$ cat src/rtl/tri_scom_req_ctrl.sv
`default_nettype none
// ============================================================================
//  Module   : tri_scom_req_ctrl
//  Purpose  : SCOM satellite request controller. It accepts one request at a
//             time, decodes the address to a one-hot register strobe, waits
//             for the register acknowledge with a bounded timeout, and returns
//             a one-cycle acknowledge with status and read data.
//  Options  : TRI_SCOM_WDATA_PARITY_EN - when defined, a write whose data
//             fails the even-parity check is rejected as an access error.
//  Revision : 1.0 - initial release
// ============================================================================
module tri_scom_req_ctrl #(
  parameter int                   ADDR_SIZE      = 64,
  parameter int                   SATID_NOBITS   = 5,
  parameter logic [0:ADDR_SIZE-1] USE_ADDR       = {1'b1, {(ADDR_SIZE-1){1'b0}}},
  parameter logic [0:ADDR_SIZE-1] ADDR_IS_RDABLE = {1'b1, {(ADDR_SIZE-1){1'b0}}},
  parameter logic [0:ADDR_SIZE-1] ADDR_IS_WRABLE = {1'b1, {(ADDR_SIZE-1){1'b0}}},
  parameter int                   TIMEOUT        = 15
) (
  input  logic                        nclk,
  input  logic                        rst,
  input  logic                        sc_req,
  input  logic [0:11-SATID_NOBITS-1]  sc_addr,
  input  logic                        sc_r_nw,
  input  logic [0:63]                 sc_wdata,
  input  logic                        sc_wdata_par,
  output logic                        sc_busy,
  output logic                        sc_ack,
  output logic [0:1]                  sc_ack_info,
  output logic [0:63]                 sc_rdata,
  output logic [0:ADDR_SIZE-1]        reg_wr_en,
  output logic [0:ADDR_SIZE-1]        reg_rd_en,
  output logic [0:63]                 reg_wdata,
  input  logic                        reg_ack,
  input  logic [0:63]                 reg_rdata
);

  localparam int         c_aw       = 11 - SATID_NOBITS;
  // Counter value seen during the last WAIT cycle allowed before abort.
  localparam logic [7:0] c_tmo_last = 8'(TIMEOUT - 1);

  typedef enum logic [1:0] {
    IDLE   = 2'd0,
    ACCESS = 2'd1,
    WAIT   = 2'd2,
    RESP   = 2'd3
  } state_t;

  state_t           state_q, state_d;
  logic [0:c_aw-1]  addr_q,  addr_d;
  logic             r_nw_q,  r_nw_d;
  logic [0:63]      wdata_q, wdata_d;
  logic [0:63]      rdata_q, rdata_d;
  logic [0:1]       info_q,  info_d;
  logic [7:0]       cnt_q,   cnt_d;

  logic [31:0]          addr_idx;
  logic [0:ADDR_SIZE-1] dec;
  logic [0:ADDR_SIZE-1] hit_vec;
  logic                 par_err;
  logic                 access_ok;

`ifdef TRI_SCOM_WDATA_PARITY_EN
  // Parity verdict is taken at capture time, against the data actually captured.
  logic par_err_q, par_err_d;
  assign par_err = par_err_q;
`else
  // Parity input has no effect in this build.
  logic unused_par;
  assign unused_par = sc_wdata_par;
  assign par_err    = 1'b0;
`endif

  // Address decode: addresses past the last slot simply match no decoder line.
  assign addr_idx = 32'(addr_q);

  for (genvar i = 0; i < ADDR_SIZE; i++) begin : g_dec
    assign dec[i] = (addr_idx == i);
  end

  assign hit_vec = dec & USE_ADDR;

  // Legal access check: implemented slot with matching permission, good parity.
  always_comb begin
    access_ok = 1'b0;
    if (r_nw_q) begin
      access_ok = |(hit_vec & ADDR_IS_RDABLE);
    end else begin
      access_ok = (|(hit_vec & ADDR_IS_WRABLE)) & ~par_err;
    end
  end

  // Next-state and capture logic for the request FSM.
  always_comb begin
    state_d = state_q;
    addr_d  = addr_q;
    r_nw_d  = r_nw_q;
    wdata_d = wdata_q;
    rdata_d = rdata_q;
    info_d  = info_q;
    cnt_d   = cnt_q;
`ifdef TRI_SCOM_WDATA_PARITY_EN
    par_err_d = par_err_q;
`endif
    case (state_q)
      IDLE: begin
        if (sc_req) begin
          state_d = ACCESS;
          addr_d  = sc_addr;
          r_nw_d  = sc_r_nw;
          wdata_d = sc_wdata;
          rdata_d = '0;
          info_d  = 2'b00;
`ifdef TRI_SCOM_WDATA_PARITY_EN
          par_err_d = ~sc_r_nw & ((^sc_wdata) ^ sc_wdata_par);
`endif
        end
      end
      ACCESS: begin
        if (access_ok) begin
          state_d = WAIT;
          cnt_d   = 8'd0;
        end else begin
          state_d = RESP;
          info_d  = 2'b10;
        end
      end
      WAIT: begin
        // An acknowledge in the final allowed cycle beats the timeout.
        if (reg_ack) begin
          state_d = RESP;
          info_d  = 2'b00;
          if (r_nw_q) begin
            rdata_d = reg_rdata;
          end
        end else if (cnt_q == c_tmo_last) begin
          state_d = RESP;
          info_d  = 2'b01;
        end else begin
          cnt_d = cnt_q + 8'd1;
        end
      end
      RESP: begin
        state_d = IDLE;
      end
      default: begin
        state_d = IDLE;
      end
    endcase
  end

  // State and capture registers with synchronous reset.
  always_ff @(posedge nclk) begin
    if (rst) begin
      state_q <= IDLE;
      addr_q  <= '0;
      r_nw_q  <= 1'b0;
      wdata_q <= '0;
      rdata_q <= '0;
      info_q  <= 2'b00;
      cnt_q   <= 8'd0;
`ifdef TRI_SCOM_WDATA_PARITY_EN
      par_err_q <= 1'b0;
`endif
    end else begin
      state_q <= state_d;
      addr_q  <= addr_d;
      r_nw_q  <= r_nw_d;
      wdata_q <= wdata_d;
      rdata_q <= rdata_d;
      info_q  <= info_d;
      cnt_q   <= cnt_d;
`ifdef TRI_SCOM_WDATA_PARITY_EN
      par_err_q <= par_err_d;
`endif
    end
  end

  // Outputs are decoded from registered state only.
  assign sc_busy     = (state_q != IDLE);
  assign sc_ack      = (state_q == RESP);
  assign sc_ack_info = (state_q == RESP) ? info_q : 2'b00;
  assign sc_rdata    = rdata_q;
  assign reg_wr_en   = (state_q == ACCESS && access_ok && !r_nw_q) ? hit_vec : '0;
  assign reg_rd_en   = (state_q == ACCESS && access_ok &&  r_nw_q) ? hit_vec : '0;
  assign reg_wdata   = (state_q == ACCESS || state_q == WAIT) ? wdata_q : '0;

endmodule
`default_nettype wire

$ cat config.mk
export PLATFORM = asap7
export DESIGN_NAME = tri_scom_req_ctrl
export DESIGN_NICKNAME = d
export VERILOG_FILES = /design/src/rtl/tri_scom_req_ctrl.sv
export SDC_FILE = /design/constraint.sdc
export NUM_CORES = 1
export LEC_CHECK = 0
export ABC_AREA = 1
export BUFFER_PORTS_ARGS = -buffer_cell BUFx3_ASAP7_75t_R
export CORE_UTILIZATION = 35
export CORNER = TC
export DETAILED_ROUTE_END_ITERATION = 8
export PLACE_DENSITY = 0.65
export SLEW_MARGIN = 20
export SYNTH_ARGS = -nofsm -noshare
export SYNTH_HDL_FRONTEND = slang
export SYNTH_SLANG_ARGS = --single-unit
$ cat constraint.sdc
# times in ps, capacitances in fF
create_clock -name nclk -period 275 [get_ports nclk]
set_clock_uncertainty 15 [all_clocks]
set_input_delay 27.5 -clock nclk [delete_from_list [all_inputs] [get_ports nclk]]
set_output_delay 27.5 -clock nclk [all_outputs]
set_load 0.5 [all_outputs]
Word-level counts from Yosys, hierarchy flattened

Cells that the tools add are included.

Reduce and logical (&&, ||, !) cells: 16
Multiplexer cells: 22
Equality and inequality tests: 12
Add/sub/neg operators: 1

Operators with widths:

| operator              | count |
|---|---|
| $mux W64              | 6 |
| $pmux W64 S2          | 1 |
| $logic_not A32 Y1     | 1 |
| $mux W8               | 3 |
| $mux W2               | 8 |
| $pmux W8 S2           | 1 |
| $ne A2 B2 Y1 const B  | 7 |
| $reduce_and A4 Y1     | 3 |
| $add A8 B1 Y8 const B | 1 |
| $eq A8 B4 Y1 const B  | 1 |
| $pmux W2 S4           | 1 |
| $pmux W2 S3           | 1 |
| $reduce_bool A2 Y1    | 3 |
| $eq A2 B2 Y1 const B  | 2 |
| $reduce_and A2 Y1     | 2 |
| $logic_and A1 B1 Y1   | 3 |
| $ne A3 B3 Y1 const B  | 1 |
| $reduce_bool A3 Y1    | 1 |
| $eq A2 B1 Y1 const B  | 1 |
| $logic_not A2 Y1      | 1 |
| $logic_not A1 Y1      | 1 |
| $logic_or A1 B1 Y1    | 1 |
| $mux W1               | 1 |

Bits in registers: 147
Input bits: 140

Logic depth before layout (Yosys ltp)

Gate-level depths: netlist of run 1.

Depth in word-level cells: 4
Mapped depth: 8

Worst setup path before layout of run 1

Ideal clock, no wire load.

Path type: reg-to-reg
Start point: register state_q[0]
End point: register rdata_q (netlist bit sc_rdata[44])
Path slack: 0.1 ps
Required time: 239.8 ps
Arrival: 239.7 ps
Setup time: 20.2 ps
Cell stages (with the launch flop): 8
Cell sequence: DFFHQNx1 -> INVx1 -> NOR2x2 -> AOI21x1 -> BUFx6f -> BUFx6f -> NAND2x1 -> AND3x2

Cells in the longest elaborated chain, start to end: 3
Elaborated cells between the ends (all ways): 8

RTL lines:

| element                                                      | RTL line | text |
|---|---|---|
| from (decl)                                                  | 49       | `state_t state_q, state_d;` |
| from (signal assigned)                                       | 166      | `state_q <= state_d;` |
| $eq A2 B2 Y1 or $logic_not A2 Y1 (tied branches)             | 105      | `case (state_q)` |
| $ne A2 B2 Y1 (no line) or $reduce_bool A2 Y1 (tied branches) | n/a      |  |
| $reduce_and A4 Y1 (no line)                                  | n/a      |  |
| to (signal assigned)                                         | 170      | `rdata_q <= rdata_d;` |
| to (decl)                                                    | 53       | `logic [0:63] rdata_q, rdata_d;` |

Several ways; a longest one is shown, not always the timed one.
A chain may end at the register's enable or synchronous reset.

Worst setup path after layout of run 1

Start point: register state_q[1]
End point: output reg_wdata[54] in the netlist's numbering

Cells in the longest elaborated chain, start to end: 3
Elaborated cells between the ends (all ways): 4

RTL lines:

| element                                      | RTL line | text |
|---|---|---|
| $eq A2 B1 Y1 or $eq A2 B2 Y1 (tied branches) | 186      | `assign reg_wdata = (state_q == ACCESS \|\| state_q == WAIT) ? wdata_q : '0;` |
| $logic_or A1 B1 Y1 *                         | 186      |  |
| $mux W64 *                                   | 186      |  |
| to (decl)                                    | 33       | `output logic [0:63] reg_wdata,` |

Mark *: on every way between the ends. The rest lies on a longest branch, timed or not.

==> results of run 1 <==
==> per-layer routing <==
layer	GRT usage (%)	part of all wire (%)	up-vias	wire, um
M1	-	-	4130	-
M2	18.9	34	5258	1100
M3	17.0	46	825	1490
M4	4.75	14	250	459
M5	3.65	6.5	0	212
M6	0	0	0	0
M7	0	0	-	0
==> how the worst max path moves through the flow <==
stage | to | cells past startpoint | start
4_1_cts | reg_wdata[23] | 7 | state_q[1]
6_report | reg_wdata[54] | 7 | state_q[1]
3_5_place_dp | sc_rdata[50] | 6 | state_q[1]
3_3_place_gp | sc_rdata[49] | 6 | state_q[1]
5_1_grt | reg_wdata[14] | 7 | state_q[1]
2_1_floorplan | sc_rdata[44] | 7 | state_q[0]
==> through the flow <==
step	utilization (%)	instance area [um^2]
after floorplan	-	118
after global placement	42.3	135
after detailed placement	42.3	135
after CTS	52.6	167
after global routing	55.7	177
final	55.7	177
==> cells in the final DEF, fill, tap and decap left out, types with 5 or more instances in the layout <==
cell type and count:
BUFx3 293, NOR2x1 71, AND3x2 10, BUFx12f 22, NOR2x2 19, BUFx10 21
AO21x1 43, OR3x1 72, AND2x2 20, BUFx6f 24, AOI21x1 13, BUFx2 339
TIELOx1 126, BUFx24 5, DFFHQNx1 146, AOI211x1 24, AND2x4 10, NAND2x2 11
AND3x1 33, NAND2x1 75, OAI21x1 5, INVx1 148, OA211x2 71
==> power breakdown <==
| part | switching, mW | leakage (nW) | internal, mW | total, mW |
|---|---|---|---|---|
| Combinational | 0.407 | 128 | 0.541 | 0.948 |
| Sequential | 0.0675 | 33.1 | 0.780 | 0.848 |
| Clock | 0.271 | 9.99 | 0.485 | 0.756 |
==> sequential cells by signal (all words and copies together), names as in the netlist <==
| register | cells |
|---|---|
| addr_q | 6 |
| info_q | 2 |
| wdata_q | 64 |
| sc_rdata | 64 |
| state_q | 2 |
| r_nw_q | 1 |
| cnt_q | 8 |
==> timing repair <==
| action | 4_1_cts | 5_1_grt |
|---|---|---|
| resized for setup | 65 | 89 |
| pin swaps | 3 | 20 |
| gates cloned | 10 | 14 |
| setup endpoints to repair | 102 | 211 |
| setup buffers | 13 | 12 |
| hold endpoints to repair | 145 | 48 |
| hold buffers | 283 | 55 |
==> tightest hold or removal path: stages <==
cell and delay, ps:
BUFx2 15, BUFx3 16, BUFx2 17, NAND2x1 10
BUFx2 17, AOI211x1 15
==> final cells by class <==
cell class / count / area, um^2 / area share (%)
clock inverter: 5 / 0.467 / 0.263
multi-input combinational: 488 / 50.6 / 28.5
tap: 132 / 3.85 / 2.17
timing repair buffer: 685 / 61.0 / 34.4
clock buffer: 26 / 6.15 / 3.47
sequential: 147 / 42.9 / 24.2
tie: 126 / 5.51 / 3.11
inverter: 154 / 6.93 / 3.90
==> cell families (layout without fill, tap and decap cells) <==
family | Yosys count | after routing
XOR/XNOR | 2 | 2
AO/OA/AOI/OAI | 159 | 159
buffers and inverters | 346 | 870
flip-flops | 147 | 147
other | 1 | 126
AND/OR/NAND/NOR | 327 | 327
==> flow_summary.ini, run 1 <==
[run_status]
status = finished with violations
violations = setup timing

[finish]
syn_to_final_growth_pct = 57.9
antenna_cells = 0
layout.cells.non_filler = 1763
layout-drive-gt1-share_pct = 53.5
nets = 1759
fillers = 1410

[logic_synthesis]
synth_top_area_cell = DFFHQNx1
synth_comb_area_leader = simple AND/OR/NAND/NOR gates
postSynthAreaPerCell_um2 = 0.114
yosysMostFrequentCell = BUFx2
synth-seq-cells = 147
syn_inst = 982
synth_compound_area_share_pct = 16.6
seq_area_frac_synth_pct = 38.1
synthXorXnorAreaFrac_pct = 0.285
synth-warning-count = 1
synth-simple-area-share_pct = 25.9
netlist_top_cells_count = BUFx2 (180), INVx1 (153), DFFHQNx1 (147)
synthTopCellsByArea = DFFHQNx1 (38%), BUFx2 (12%), OA211x2 (7.4%), NOR2x1 (6.9%), NAND2x1 (6.7%)
synth_top_cell_area_share_pct = 38.1
synth_top_flop_cell = DFFHQNx1
synth_area_um2 = 112
synth.distinct_cells = 24
synth_fa_ha_area_share_pct = 0
synthArstFlopShare_pct = 0

[power_and_ir_drop]
p_per_area_nw_per_um2 = 14400
leakage_nw = 171
finalPower_mw = 2.55
peakVddDrop_mv = 4.82

[clock_network]
cts_tree = done
clk_latency_ps = 83
numCtsBuffers = 17
cts_max_level = 4
clk_pin_slew_ps = 17
cts_root_buf = BUFx4
clock_path_buffers = 2
cts.sinks = 147

[worst_setup_path]
cp_common_cell = NOR2x2
r2r_cells = 8
r2r_end = sc_rdata[18]
critPathRequiredTime_ps = 233
start_kind = flop
setup.worst_path.class = flop to output pin
slowest_delay_ps = 72
crit_family = buffers and inverters
end_kind = output pin
r2r-start = state_q[1]
critical_path.max_fanout = 7
reg2reg_slack_ps = -26
cp.arrival_ps = 291
crit_path_top_delay_cell = DFFHQNx2
worst-path-buf-inv = 4
cp_cell_sequence = INVx2 -> NOR2x2 -> NOR2x2 -> BUFx6f -> BUFx12f -> NOR2x2 -> BUFx3

[drt]
vias = 10500
via_per_inst = 5.93
first_pass_iters = 4
drt_wl_total_um = 3260
ant_nets = 0
drc = 0
wl_per_cell_um = 1.85
drt_iter0_markers = 265

[timing]
drv_slew = 0
slew-limit-headroom_pct = 41.4
worst_pin_slew_ps = 187
period_share_pct = 121
rsz0062_at_grt = true
finalSetupTns_ps = -4655
clock.fmax_mhz = 3000
fin_ws_ps = -58.6
finalHoldViolCount = 0
hold_slack_ps = 4.42
setup_viol = 144
min_period_ps = 334

[die]
start_util_pct = 35.3
rows = 66
num_io_pins = 400
fp.coreArea_um2 = 319
die_width_um = 19.9
die_area_um2 = 397
die_y_um = 19.9

[flow_run]
maxCapViolations = 0

[global_routing]
grt_pass1_wl_um = 4610
track_usage_pct = 8.99
grt_max_degree = 72
grt-ovfl-total = 0
first_global_vias = 9743

[placement]
place_hpwl_um = 1910
portBuffers = 272
place_ws_ps = -3.15
place_inst = 1350
gp_congestion = 0.559

[hold_path]
hp-class = primary input to flop
min_to = sc_rdata[21]
min_path_cells = 6
min-delay-start = reg_rdata[21]
Note: power is estimated with default switching activity, not from simulation.
==> run 2: changes to the inputs <==
--- a/constraint.sdc
+++ b/constraint.sdc
@@ -4,3 +4,3 @@
 set_input_delay 27.5 -clock nclk [delete_from_list [all_inputs] [get_ports nclk]]
 set_output_delay 27.5 -clock nclk [all_outputs]
-set_load 0.5 [all_outputs]
+set_load 10 [all_outputs]
==> run 2 against run 1 <==
The run still ends with setup timing unresolved. Die area did not move. Maximum frequency down 3.1%. Final cell count increased by 0.96%. Count of clock-buffer cells in the layout stayed put. Critical path depth did not move. Non-clock buffer count up 16. Sequential power rose by 0.9%. First-iteration DRC count down 5.7%. Final area up 5.1%. Register-to-register slack worse by 13 ps. Utilization increased by 2.8 points. Hold slack lost 2.9 ps. Critical path type unchanged. Largest cell class unchanged.
==> flow_summary.ini, run 2 (same netlist as run 1, synthesis figures left out) <==
[finish]
layout.cells.non_filler = 1780
layout-drive-gt1-share_pct = 55.3
final_cell_mix = BUFx2 (336), BUFx3 (232), INVx1 (149), DFFHQNx1 (147), TIELOx1 (126)
nets = 1775
antenna_cells = 0
syn_to_final_growth_pct = 65.9
utilization_pct = 58.5
layout_commonest_cell = BUFx2
fin_area_um2 = 186

[drt]
via_per_inst = 5.95
drt_wl_total_um = 3330
wl_m4_um = 442
ant_nets = 0
first_pass_iters = 4
m3_length_um = 1570
drt_iter0_markers = 250
dr.max_layer_used = M5
wl_m2_um = 1070
wl_per_cell_um = 1.87
vias = 10600
drc = 0

[clock_network]
cts_root_buf = BUFx4
clk_latency_ps = 85
clock_path_buffers = 2
clk_pin_slew_ps = 17
cts_tree = done
cts.sinks = 147
numCtsBuffers = 17
cts_max_level = 4

[worst_setup_path]
r2r-start = state_q[0]
cp_cell_sequence = INVx1 -> NOR2x2 -> NOR2x2 -> BUFx6f -> BUFx12f -> NOR2x1 -> BUFx6f
start_kind = flop
slowest_delay_ps = 63
reg2reg_slack_ps = -39
cp.arrival_ps = 302
crit_path_top_delay_cell = DFFHQNx1
critical_path.max_fanout = 10
r2r_end = sc_rdata[21]
r2r_cells = 10
end_kind = output pin
setup.worst_path.class = flop to output pin
critPathRequiredTime_ps = 233

[timing]
rsz0062_at_grt = true
fin_ws_ps = -69.2
hold_slack_ps = 1.51
period_share_pct = 125
min_period_ps = 344
finalSetupTns_ps = -6487
drv_slew = 0
worst_pin_slew_ps = 125
setup_viol = 193
clock.fmax_mhz = 2910
slew-limit-headroom_pct = 61.0
finalHoldViolCount = 0

[die]
die_width_um = 19.9
die_area_um2 = 397
num_io_pins = 400
fp.coreArea_um2 = 319
rows = 66
start_util_pct = 35.3
die_y_um = 19.9

[power_and_ir_drop]
leakage_nw = 190
peakVddDrop_mv = 5.17
p_per_area_nw_per_um2 = 16300
finalPower_mw = 3.03

[placement]
place_inst = 1366
place_ws_ps = 4.99
gp_congestion = 0.563
portBuffers = 272
place_hpwl_um = 1990
dpl-instance-area_um2 = 137

[flow_run]
maxCapViolations = 0

[hold_path]
min_to = sc_rdata[23]
min_path_cells = 4
min-delay-start = rst
hp-class = primary input to flop

[run_status]
violations = setup timing
status = finished with violations

[global_routing]
track_usage_pct = 9.11
grt-ovfl-total = 0
grt_max_degree = 44
first_global_vias = 10100
grt_pass1_wl_um = 4690
==> run 2: changes by cell type in the layout (fill, tap and decap cells not counted), sizes merged <==
cell	change
INV	+1
BUF	+16
==> run 2: worst max-delay path by stage <==
| stage | start | endpoint | cells after the start |
|---|---|---|---|
| floorplan | state_q[0] | reg_wdata[10] | 6 |
| global placement | state_q[1] | sc_rdata[44] | 6 |
| detailed placement | state_q[1] | sc_rdata[47] | 6 |
| CTS | state_q[1] | reg_wdata[35] | 7 |
| global route | state_q[1] | reg_wdata[24] | 7 |
| finish | state_q[1] | reg_wdata[39] | 7 |
==> run 2: final cells by class <==
cell class | instances | area [um^2]
clock buffer | 26 | 5.64
clock inverter | 6 | 0.539
fill | 1413 | 132
inverter | 154 | 6.91
multi-input combinational | 488 | 52.2
sequential | 147 | 42.9
tap | 132 | 3.85
tie | 126 | 5.51
timing repair buffer | 701 | 68.9
==> run 2: critical path: cells and delay by family (launching register included) <==
family | cells | cell delay, ps
buffers and inverters | 4 | 95
flip-flops | 1 | 63
AND/OR/NAND/NOR | 3 | 51
==> run 2: power by group <==
group / switching [mW] / leakage [nW] / internal, mW / total, mW
Sequential: 0.0752 / 33.1 / 0.780 / 0.856
Combinational: 0.813 / 148 / 0.655 / 1.47
Clock: 0.269 / 9.15 / 0.439 / 0.708
Total: 1.16 / 190 / 1.87 / 3.03
==> run 2: routing by layer <==
layer,GRT usage [%],up-vias
M4,4.51,252
M7,0,-
M6,0,0
M2,18.7,5325
M5,3.91,0
M3,17.7,845
M1,-,4164
==> run 2: timing repair <==
item / CTS / global route
gates cloned: 5 / 22
setup endpoints to repair: 70 / 211
hold buffers: 285 / 51
setup buffers: 11 / 11
hold endpoints to repair: 143 / 73
pin swaps: 10 / 13
resized for setup: 222 / 111
==> run 3: changes to the inputs <==
CORE_ASPECT_RATIO = 1.25   (was not set)
==> run 3 against run 2 <==
The run still ends with setup timing unresolved. Critical endpoint is now reg_wdata[5]. Maximum frequency fell by 0.35%. Global-route usage fell by 0.28 points. Combinational power barely moved.
==> flow_summary.ini, run 3 (same netlist as run 1, synthesis figures left out) <==
[run_status]
status = finished with violations
violations = setup timing

[clock_network]
clk_latency_ps = 86
numCtsBuffers = 17
cts_tree = done
cts_root_buf = BUFx4
clock_path_buffers = 2
cts_max_level = 4
cts.sinks = 147
clk_pin_slew_ps = 16

[finish]
layout.cells.non_filler = 1806
utilization_pct = 59.9
layout-drive-gt1-share_pct = 55.4
seq_area_um2 = 42.9
fin_area_um2 = 189
fillers = 1343
antenna_cells = 0
multi_input_area_um2 = 51.2
final_cell_mix = BUFx2 (337), BUFx3 (232), INVx1 (149), DFFHQNx1 (147), TIELOx1 (126)
nets = 1788
syn_to_final_growth_pct = 68.0
layout_commonest_cell = BUFx2

[drt]
wl_per_cell_um = 1.82
drt_wl_total_um = 3280
first_pass_iters = 4
vias = 10500
ant_nets = 0
drt_iter0_markers = 157
drc = 0
via_per_inst = 5.80

[die]
num_io_pins = 400
die_y_um = 22.0
start_util_pct = 35.7
rows = 73
die_area_um2 = 397
die_width_um = 18.0
fp.coreArea_um2 = 315

[power_and_ir_drop]
power_switching_mw = 1.17
p_int_mw = 1.93
peakVddDrop_mv = 6.73
leakage_nw = 193
swShare_pct = 37.7
seqPwrFrac_pct = 27.5
combPwrFrac_pct = 47.9
power.share.clock_pct = 24.6
p_per_area_nw_per_um2 = 16400

[global_routing]
grt_max_degree = 72
first_global_vias = 9878
grt-ovfl-total = 0
grt_pass1_wl_um = 4650
track_usage_pct = 8.83

[worst_setup_path]
setup.worst_path.class = flop to output pin
critical_path.max_fanout = 5
start_kind = flop
critPathRequiredTime_ps = 233
cp.arrival_ps = 303
end_kind = output pin

[timing]
fin_ws_ps = -70.4
clock.fmax_mhz = 2900
period_share_pct = 126
slew-limit-headroom_pct = 41.4
hold_slack_ps = 4.72
setup_viol = 211
worst_pin_slew_ps = 187
finalSetupTns_ps = -9656
drv_slew = 0
rsz0062_at_grt = true
min_period_ps = 345
finalHoldViolCount = 0

[placement]
place_inst = 1379
portBuffers = 272
place_hpwl_um = 1960
dpl-instance-area_um2 = 137
gp_congestion = 0.549

[flow_run]
maxCapViolations = 0

[hold_path]
hp-class = primary input to flop
run 3: changes by cell type in the layout (fill, tap and decap cells not counted), sizes merged:
cell     change
INV          -2
BUF         +11
CKINVDC      +3
run 3: power by group through the flow:
stage	logic [mW]	registers (mW)	clock network, mW
final	1.48	0.850	0.763
after global routing	1.53	0.856	0.790
after CTS	1.24	0.844	0.771
after detailed placement	1.07	0.864	0
after global placement	1.07	0.864	0
after floorplan	0.870	0.859	0
run 3: path summary, 6_finish.rpt:
kind | start | depth (start not counted) | endpoint | slack, ps
max | state_q[1] | 7 | reg_wdata[5] | -70
min | reg_rdata[26] | 6 | sc_rdata[26] | 5
max reg2reg | state_q[0] | 10 | sc_rdata[57] | -48
min reg2reg | info_q[0] | 3 | info_q[0] | 49
run 3: stage by stage:
stage	worst slack [ps]	total power [mW]
global placement	4.05	1.93
finish	-70.4	3.10
detailed placement	2.80	1.94
CTS	-76.9	2.85
global route	-87.5	3.18
floorplan	-28.0	1.73
run 3: cell type report:
cell class / instances / share of cell area, %
well taps: 146 / 2.26
clock buffers: 24 / 3.16
tie cells: 126 / 2.92
multi-input cells: 488 / 27.1
inverters: 154 / 3.68
clock inverters: 7 / 0.711
flip-flops and latches: 147 / 22.7
repair buffers: 714 / 37.4
run 3: critical path, cell delays in order (launching register included):
cell      delay (ps)
DFFHQNx1          60
BUFx3             27
NOR2x2            14
NOR2x2            16
BUFx6f            24
BUFx24            31
NOR2x2            12
BUFx6f            23
run 3: repair_timing:
action / in CTS / in global routing
hold buffers: 286 / 50
setup buffers: 10 / 31
pin swaps: 7 / 18
gates cloned: 3 / 20
resized for setup: 154 / 163
hold endpoints to repair: 142 / 88
setup endpoints to repair: 75 / 216
run 3: metal layers:
layer | track usage [%] | wire length [um]
M2 | 17.6 | 1080
M3 | 17.9 | 1620
M4 | 4.83 | 417
M5 | 2.89 | 162
M6 | 0 | 0
M7 | 0 | 0
